`config.mk`:
```
export PLATFORM = asap7
export DESIGN_NAME = fp_mul_ctrl
export DESIGN_NICKNAME = d
export VERILOG_FILES = /design/src/rtl/fp_mul_pkg.sv /design/src/rtl/fp_mul_rr_arb.sv /design/src/rtl/fp_mul_ctrl.sv
export SDC_FILE = /design/constraint.sdc
export NUM_CORES = 1
export LEC_CHECK = 0
export BUFFER_PORTS_ARGS = -buffer_cell BUFx2_ASAP7_75t_R
export CORE_UTILIZATION = 40
export CORNER = TC
export CTS_BUF_LIST = BUFx8_ASAP7_75t_R BUFx16f_ASAP7_75t_R
export DETAILED_ROUTE_END_ITERATION = 8
export PLACE_DENSITY = 0.77
export SYNTH_ARGS = -nofsm -noshare
export SYNTH_HDL_FRONTEND = slang
export SYNTH_SLANG_ARGS = --single-unit
```
`constraint.sdc`:
```
# times in ps, capacitances in fF
create_clock -name clk -period 501 [get_ports clk]
set_clock_uncertainty 5 [all_clocks]
set_input_delay 75.15 -clock clk [delete_from_list [all_inputs] [get_ports clk]]
set_output_delay 75.15 -clock clk [all_outputs]
set_load 1 [all_outputs]
```
`src/rtl/fp_mul_pkg.sv`:
```
// Shared types and FP32 field constants for the multiplier sequencer.
package fp_mul_pkg;

    typedef enum logic [1:0] {
        IDLE = 2'd0,
        BUSY = 2'd1,
        RESP = 2'd2
    } state_e;

    localparam int unsigned FP_W     = 32;
    localparam int unsigned SIGN_BIT = 31;
    localparam int unsigned EXP_MSB  = 30;
    localparam int unsigned EXP_LSB  = 23;
    localparam logic [7:0]  EXP_MAX  = 8'hFF;

    localparam logic [2:0] RNE = 3'b000;
    localparam logic [2:0] RTZ = 3'b001;
    localparam logic [2:0] RDN = 3'b010;
    localparam logic [2:0] RUP = 3'b011;
    localparam logic [2:0] RMM = 3'b100;

    // Zero/subnormal times a finite or zero value flushes to a signed zero.
    function automatic logic is_bypass(input logic [FP_W-1:0] x, input logic [FP_W-1:0] y);
        logic [7:0] ex;
        logic [7:0] ey;
        ex = x[EXP_MSB:EXP_LSB];
        ey = y[EXP_MSB:EXP_LSB];
        return ((ex == 8'h00) && (ey != EXP_MAX)) || ((ey == 8'h00) && (ex != EXP_MAX));
    endfunction

endpackage

```
`src/rtl/fp_mul_rr_arb.sv`:
```
// Combinational round-robin arbiter; search starts one past the last grant.
module fp_mul_rr_arb #(
    parameter int unsigned NREQ = 2,
    parameter int unsigned ID_W = $clog2(NREQ)
) (
    input  logic [NREQ-1:0] req,
    input  logic [ID_W-1:0] last_grant,
    output logic [NREQ-1:0] grant_c,
    output logic [ID_W-1:0] grant_id_c,
    output logic            any_grant_c
);

    always_comb begin
        logic [ID_W-1:0] idx;
        logic            found;
        grant_c     = '0;
        grant_id_c  = '0;
        any_grant_c = 1'b0;
        idx         = '0;
        found       = 1'b0;
        for (int unsigned k = 1; k <= NREQ; k++) begin
            idx = ID_W'((32'(last_grant) + k) % NREQ);
            if (!found && req[idx]) begin
                found        = 1'b1;
                grant_c[idx] = 1'b1;
                grant_id_c   = idx;
            end
        end
        any_grant_c = found;
    end

endmodule

```
`src/rtl/fp_mul_ctrl.sv`:
```
// Sequencer sharing one external FP32 multiplier core among NREQ requesters.
module fp_mul_ctrl
    import fp_mul_pkg::*;
#(
    parameter int unsigned NREQ    = 2,
    parameter int unsigned MUL_LAT = 2
) (
    input  logic                      clk,
    input  logic                      rst_n,
    input  logic [NREQ-1:0]           req_valid,
    output logic [NREQ-1:0]           req_ready,
    input  logic [NREQ*32-1:0]        req_x,
    input  logic [NREQ*32-1:0]        req_y,
    input  logic [NREQ*3-1:0]         req_rmode,
    output logic                      rsp_valid,
    input  logic                      rsp_ready,
    output logic [31:0]               rsp_z,
    output logic                      rsp_ovrf,
    output logic                      rsp_udrf,
    output logic [$clog2(NREQ)-1:0]   rsp_id,
    output logic [31:0]               core_x,
    output logic [31:0]               core_y,
    output logic [2:0]                core_rmode,
    output logic                      core_start,
    input  logic [31:0]               core_z,
    input  logic                      core_ovrf,
    input  logic                      core_udrf
);

    localparam int unsigned ID_W  = $clog2(NREQ);
    localparam int unsigned CNT_W = $clog2(MUL_LAT + 1);

    state_e           state_q, state_d;
    logic [ID_W-1:0]  last_grant_q, last_grant_d;
    logic [CNT_W-1:0] cnt_q, cnt_d;
    logic [31:0]      x_d, y_d, rsp_z_d;
    logic [2:0]       rmode_d;
    logic             start_d, rsp_valid_d, rsp_ovrf_d, rsp_udrf_d;
    logic [ID_W-1:0]  rsp_id_d;

    logic [NREQ-1:0]  grant;
    logic [ID_W-1:0]  grant_id;
    logic             any_grant;
    logic [31:0]      sel_x, sel_y;
    logic [2:0]       sel_rmode;

    fp_mul_rr_arb #(.NREQ(NREQ), .ID_W(ID_W)) u_arb (
        .req         (req_valid),
        .last_grant  (last_grant_q),
        .grant_c     (grant),
        .grant_id_c  (grant_id),
        .any_grant_c (any_grant)
    );

    // Operand mux for the granted requester.
    always_comb begin
        sel_x     = '0;
        sel_y     = '0;
        sel_rmode = '0;
        for (int unsigned i = 0; i < NREQ; i++) begin
            if (ID_W'(i) == grant_id) begin
                sel_x     = req_x[32*i +: 32];
                sel_y     = req_y[32*i +: 32];
                sel_rmode = req_rmode[3*i +: 3];
            end
        end
    end

    always_comb begin
        state_d      = state_q;
        last_grant_d = last_grant_q;
        cnt_d        = cnt_q;
        x_d          = core_x;
        y_d          = core_y;
        rmode_d      = core_rmode;
        start_d      = 1'b0;
        rsp_valid_d  = rsp_valid;
        rsp_z_d      = rsp_z;
        rsp_ovrf_d   = rsp_ovrf;
        rsp_udrf_d   = rsp_udrf;
        rsp_id_d     = rsp_id;
        req_ready    = '0;
        unique case (state_q)
            IDLE: begin
                // Gated by rst_n so nothing is offered while reset is held.
                if (rst_n) begin
                    req_ready = grant;
                end
                if (any_grant) begin
                    last_grant_d = grant_id;
                    x_d          = sel_x;
                    y_d          = sel_y;
                    rmode_d      = sel_rmode;
                    rsp_id_d     = grant_id;
                    if (is_bypass(sel_x, sel_y)) begin
                        rsp_z_d     = {sel_x[SIGN_BIT] ^ sel_y[SIGN_BIT], 31'b0};
                        rsp_ovrf_d  = 1'b0;
                        rsp_udrf_d  = 1'b0;
                        rsp_valid_d = 1'b1;
                        state_d     = RESP;
                    end else begin
                        cnt_d   = CNT_W'(MUL_LAT);
                        start_d = 1'b1;
                        state_d = BUSY;
                    end
                end
            end
            BUSY: begin
                cnt_d = cnt_q - CNT_W'(1);
                if (cnt_q == CNT_W'(1)) begin
                    rsp_z_d     = core_z;
                    rsp_ovrf_d  = core_ovrf;
                    rsp_udrf_d  = core_udrf;
                    rsp_valid_d = 1'b1;
                    state_d     = RESP;
                end
            end
            RESP: begin
                if (rsp_ready) begin
                    rsp_valid_d = 1'b0;
                    state_d     = IDLE;
                end
            end
            default: state_d = IDLE;
        endcase
    end

    always_ff @(posedge clk or negedge rst_n) begin
        if (!rst_n) begin
            state_q      <= IDLE;
            last_grant_q <= ID_W'(NREQ - 1);
            cnt_q        <= '0;
            core_x       <= '0;
            core_y       <= '0;
            core_rmode   <= '0;
            core_start   <= 1'b0;
            rsp_valid    <= 1'b0;
            rsp_z        <= '0;
            rsp_ovrf     <= 1'b0;
            rsp_udrf     <= 1'b0;
            rsp_id       <= '0;
        end else begin
            state_q      <= state_d;
            last_grant_q <= last_grant_d;
            cnt_q        <= cnt_d;
            core_x       <= x_d;
            core_y       <= y_d;
            core_rmode   <= rmode_d;
            core_start   <= start_d;
            rsp_valid    <= rsp_valid_d;
            rsp_z        <= rsp_z_d;
            rsp_ovrf     <= rsp_ovrf_d;
            rsp_udrf     <= rsp_udrf_d;
            rsp_id       <= rsp_id_d;
        end
    end

endmodule
```
After elaboration in Yosys (flattened, before gate mapping). Cells that the tools add are included.

Add/sub/neg operators: 3. Order comparisons: 4. Equality and inequality tests: 10. Muxes and demuxes: 45. Bitwise gates (word level): 2. Reductions and logical operators: 17.

Operator list (count): $mux W32 (5); $pmux W32 S2 (1); $mux W1 (21); $mux W2 (10); $logic_not A8 Y1 (2); $ne A8 B8 Y1 const B (2); $ne A2 B2 Y1 const B (5); $pmux W2 S3 (1); $reduce_and A3 Y1 (2); $logic_and A1 B1 Y1 (5); $reduce_and A5 Y1 (1); $eq A2 B1 Y1 const B (2); $lt A1 B2 Y1 const B (2); $pmux W1 S2 (2); $pmux W2 S2 (1); $reduce_and A4 Y1 (1); $mux W3 (1); $pmux W1 S3 (1); $reduce_bool A3 Y1 (1); $add A1 B1 Y1 const B (2); $demux W1 S1 (2); $eq A2 B2 Y1 const B (1); $ge A1 B1 Y1 const B (2); $logic_not A2 Y1 (1); other kinds (7) (7).

Register bits after elaboration: 109. Input bits: 173. Output and inout bits: 106. Word-level logic and storage cells: 93.

Longest topological paths before layout.
Word-level depth: 14. Mapped depth: 8. Depth with buffers taken out: 6.

Modules after synthesis. Synthesis repeated with hierarchy kept, for this count alone.

Cell total of the unflattened synthesis: 659. Area total of the unflattened synthesis: 89.361 µm².

By module, submodules not included: fp_mul_ctrl (times used 1, cells an instance 654, area an instance 88.894 µm²); fp_mul_rr_arb (times used 1, cells an instance 5, area an instance 0.467 µm²).

Worst setup path before layout. No wires, ideal clock.

Path type: input-to-reg. Start: input port req_x[62]. End: register rsp_z[15]. Setup time: 20.8 ps. Data arrival time: 292.4 ps. Data required time: 475.2 ps. Path slack: 182.8 ps. Stages: 6. Path through: AND4x1 AND5x1 AOI221x1 OAI21x1 BUFx6f AO32x2.

Cells in the longest elaborated chain, start to end: 6.

RTL lines: from (decl) (RTL line fp_mul_ctrl.sv:12) `input logic [NREQ*32-1:0] req_x,`; $mux W32 (*) (RTL line fp_mul_ctrl.sv:61) `if (ID_W'(i) == grant_id) begin`; $ne A8 B8 Y1 or $logic_not A8 Y1 (tied branches) (RTL line fp_mul_pkg.sv:28) `return ((ex == 8'h00) && (ey != EXP_MAX)) || ((ey == 8'h00) && (ex != EXP_MAX));`; $logic_and A1 B1 Y1 (RTL line fp_mul_pkg.sv:28); $logic_or A1 B1 Y1 (*) (RTL line fp_mul_pkg.sv:28); $ne A2 B2 Y1 (no source line) (*); $reduce_and A4 Y1 (no source line) (*); to (signal assigned) (RTL line fp_mul_ctrl.sv:151) `rsp_z <= rsp_z_d;`; to (decl) (RTL line fp_mul_ctrl.sv:17) `output logic [31:0] rsp_z,`.

Mark *: on every way between the ends. The rest lies on a longest branch, timed or not. A chain may end at the register's enable or synchronous reset.

Worst setup path after layout.
Start: register cnt_q[0]. End: register rsp_z[0].

Cells in the longest elaborated chain, start to end: 3.

RTL lines: from (decl) (RTL line fp_mul_ctrl.sv:35) `logic [CNT_W-1:0] cnt_q, cnt_d;`; from (signal assigned) (RTL line fp_mul_ctrl.sv:145) `cnt_q <= cnt_d;`; $eq A2 B1 Y1 (RTL line fp_mul_ctrl.sv:110) `if (cnt_q == CNT_W'(1)) begin`; $ne A2 B2 Y1 (no source line); $reduce_and A4 Y1 (no source line).

Every way passes these cells.

==> impl_metrics.json <==
{
  "postCtsSetupBuffers": 0,
  "ir_worst_vdd_mv": 2.94,
  "die_y_um": 16.9,
  "place.gp.congestion": 0.548,
  "ctsHoldBuffers": 0,
  "use_m2_pct": 19.5,
  "cts.htree.levels": 3,
  "period_needed_ps": 373,
  "fin_area_um2": 116,
  "finalHoldViolations": 0,
  "mostFrequentLayoutCells": "BUFx2 (277), INVx1 (180), DFFASRHQNx1 (109), TIEHIx1 (109), NAND2x1 (71)",
  "drtAntennaViolNets": 0,
  "power_frac_seq_pct": 40.9,
  "start_kind": "flip-flop",
  "root_buffer": "BUFx8",
  "fp-row-count": 54,
  "tightest_slew_ps": 258,
  "diodes": 0,
  "cpPeakStageDelay_ps": 105,
  "dr.pass1.iters": 4,
  "crit_type": "reg -> reg",
  "finalMaxSlewViolations": 0,
  "clkPwrFrac_pct": 11.8,
  "leakagePower_nw": 76.2,
  "critPathArrivalTime_ps": 417,
  "drt_iter0_drc": 185,
  "port_buffers": 278,
  "dieArea_um2": 285,
  "power_density_mw_per_mm2": 11500,
  "cts_buffer_depth": 2,
  "setup_viol": 0,
  "clock_latency_ps": 56,
  "p_int_mw": 0.833,
  "post-place-cells": 1126,
  "layout_commonest_cell": "BUFx2",
  "slew_headroom_pct": 19.5,
  "critical_path_required_ps": 545,
  "m3WireLength_um": 923,
  "worstHoldPathType": "in -> async",
  "nNetsFinal": 1202,
  "fmax_mhz": 2680,
  "syn_to_final_growth_pct": 31.1,
  "synth.distinct_cells": 28,
  "wl_m2_um": 725,
  "cpMostUsedCell": "AND2x2",
  "synth_cells": 668,
  "hpwl_mm": 1.67,
  "cts_resized": 0,
  "cp-end-kind": "flip-flop",
  "initial_core_util_pct": 41.0,
  "critical_path.cell_chain": "INVx1 -> AND2x2 -> AND2x2 -> NOR2x1 -> AO32x2",
  "clkSlewWorstSetupHoldPaths_ps": 20,
  "outcome": "completed",
  "finalCritPeriodShare_pct": 74.5,
  "use_m4_pct": 6.06,
  "rsz0062_at_grt": "no",
  "first_global_vias": 6849,
  "drv_cap": 0,
  "switching_share_pct": 37.5,
  "synth-seq-cells": 109,
  "cp_max_fo": 36,
  "p_switching_mw": 0.500,
  "drive_above_1_share_pct": 39.5,
  "wl_mm": 2.17,
  "coreArea_um2": 217,
  "remaining_drc_errors": 0,
  "synthFlopType": "DFFASRHQNx1",
  "grt_pass1_wl_mm": 3.38,
  "routed-via-count": 7185,
  "cts_made_buffers": 9,
  "ys_async_sr_fraction_pct": 100,
  "grt_busiest_layer": "M2",
  "io_pins": 279,
  "grt_max_degree": 81,
  "fill_cells": 1183,
  "setup_tns_ps": 0,
  "m3_usage_pct": 16.1,
  "yosysWarnings": 1,
  "route.m4.wl_um": 365,
  "critPathSlowestCell": "AND2x2",
  "track_usage_pct": 9.18,
  "place_area_um2": 114,
  "finalNonFillerCells": 1141,
  "netlist_area_um2": 88.7,
  "power_frac_comb_pct": 47.3,
  "overflow": 0,
  "avgViaCountPerCell": 6.30,
  "ys_seq_area_share_pct": 46.6,
  "wire_per_inst_um": 1.90,
  "avgSynthCellArea_um2": 0.133,
  "cts_tree": "done",
  "clkSinkCount": 109,
  "whs_ps": 23.2,
  "die_w_um": 16.9
}
[critical path: cells and delay by family (launching register included)]
kind	cells	cell delay, ps
AND/OR/NAND/NOR	3	199
buffers and inverters	1	20
AO/OA/AOI/OAI	1	43
flip-flops	1	68
[worst paths after layout]
kind	startpoint	slack, ps	to	depth (start not counted)
setup / recovery	cnt_q[0]	128	rsp_z[0]	5
hold reg to reg	core_x[27]	52	core_x[27]	1
hold / removal	rst_n	23	core_y[10]	1
min in group clk	core_udrf	35	rsp_udrf	2
setup reg to reg	cnt_q[0]	128	rsp_z[0]	5
max in group asynchronous	rst_n	289	core_x[12]	2
[area by class of cell]
cell class	instances	area [um2]	share of cell area (%)
multi-input combinational	336	36.0	31.0
tap	108	3.15	2.71
sequential	109	41.3	35.5
tie	109	4.77	4.10
timing repair buffer	286	21.1	18.1
clock buffer	10	1.75	1.50
inverter	178	7.79	6.70
clock inverter	5	0.350	0.301
[power by group through the flow]
stage                     clock network (mW)  registers (mW)  logic (mW)
after global placement                     0           0.551       0.630
after detailed placement                   0           0.552       0.638
final                                  0.158           0.545       0.630
after floorplan                            0           0.536       0.449
after global routing                   0.168           0.554       0.670
after CTS                              0.160           0.546       0.637
[per-stage QoR]
step / utilization (%) / power [mW] / worst slack (ps)
finish: 53.7 / 1.33 / 128
global route: 53.7 / 1.39 / 120
CTS: 53.7 / 1.34 / 137
detailed placement: 52.7 / 1.19 / 133
global placement: 52.7 / 1.18 / 140
floorplan: - / 0.984 / 183
[cell usage after synthesis, drive strengths merged (7+ instances only)]
| master | number | area (um2) |
|---|---|---|
| INV | 178 | 7.79 |
| DFFASRHQN | 109 | 41.3 |
| NAND2 | 71 | 6.21 |
| AOI21 | 69 | 8.05 |
| OA211 | 68 | 7.93 |
| BUF | 44 | 3.50 |
| AO32 | 35 | 4.49 |
| NOR2 | 35 | 3.06 |
| OR3 | 8 | 0.700 |
| OR4 | 8 | 0.831 |
| AND3 | 7 | 0.612 |
| AND4 | 7 | 0.714 |
[registers in the layout (all words and copies together), names as in the netlist, 2 cells and up]
name,flops
cnt_q,2
state_q,2
core_y,32
core_rmode,3
rsp_z,32
core_x,32
[layer usage]
layer	part of all wire, %	up-vias
M1	-	2787
M4	17	155
M5	7.1	2
M6	0	0
M7	0	-
M2	33	3694
M3	43	547
[cell families (layout without fill, tap and decap cells)]
family / Yosys count / count (layout) / share of synthesized area, %
buffers and inverters: 222 / 479 / 12.7
AO/OA/AOI/OAI: 186 / 186 / 25.3
AND/OR/NAND/NOR: 149 / 149 / 15.1
flip-flops: 109 / 109 / 46.6
other: 1 / 109 / 0.0493
XOR/XNOR: 1 / 1 / 0.181
Note: power is estimated with default switching activity, not from simulation.
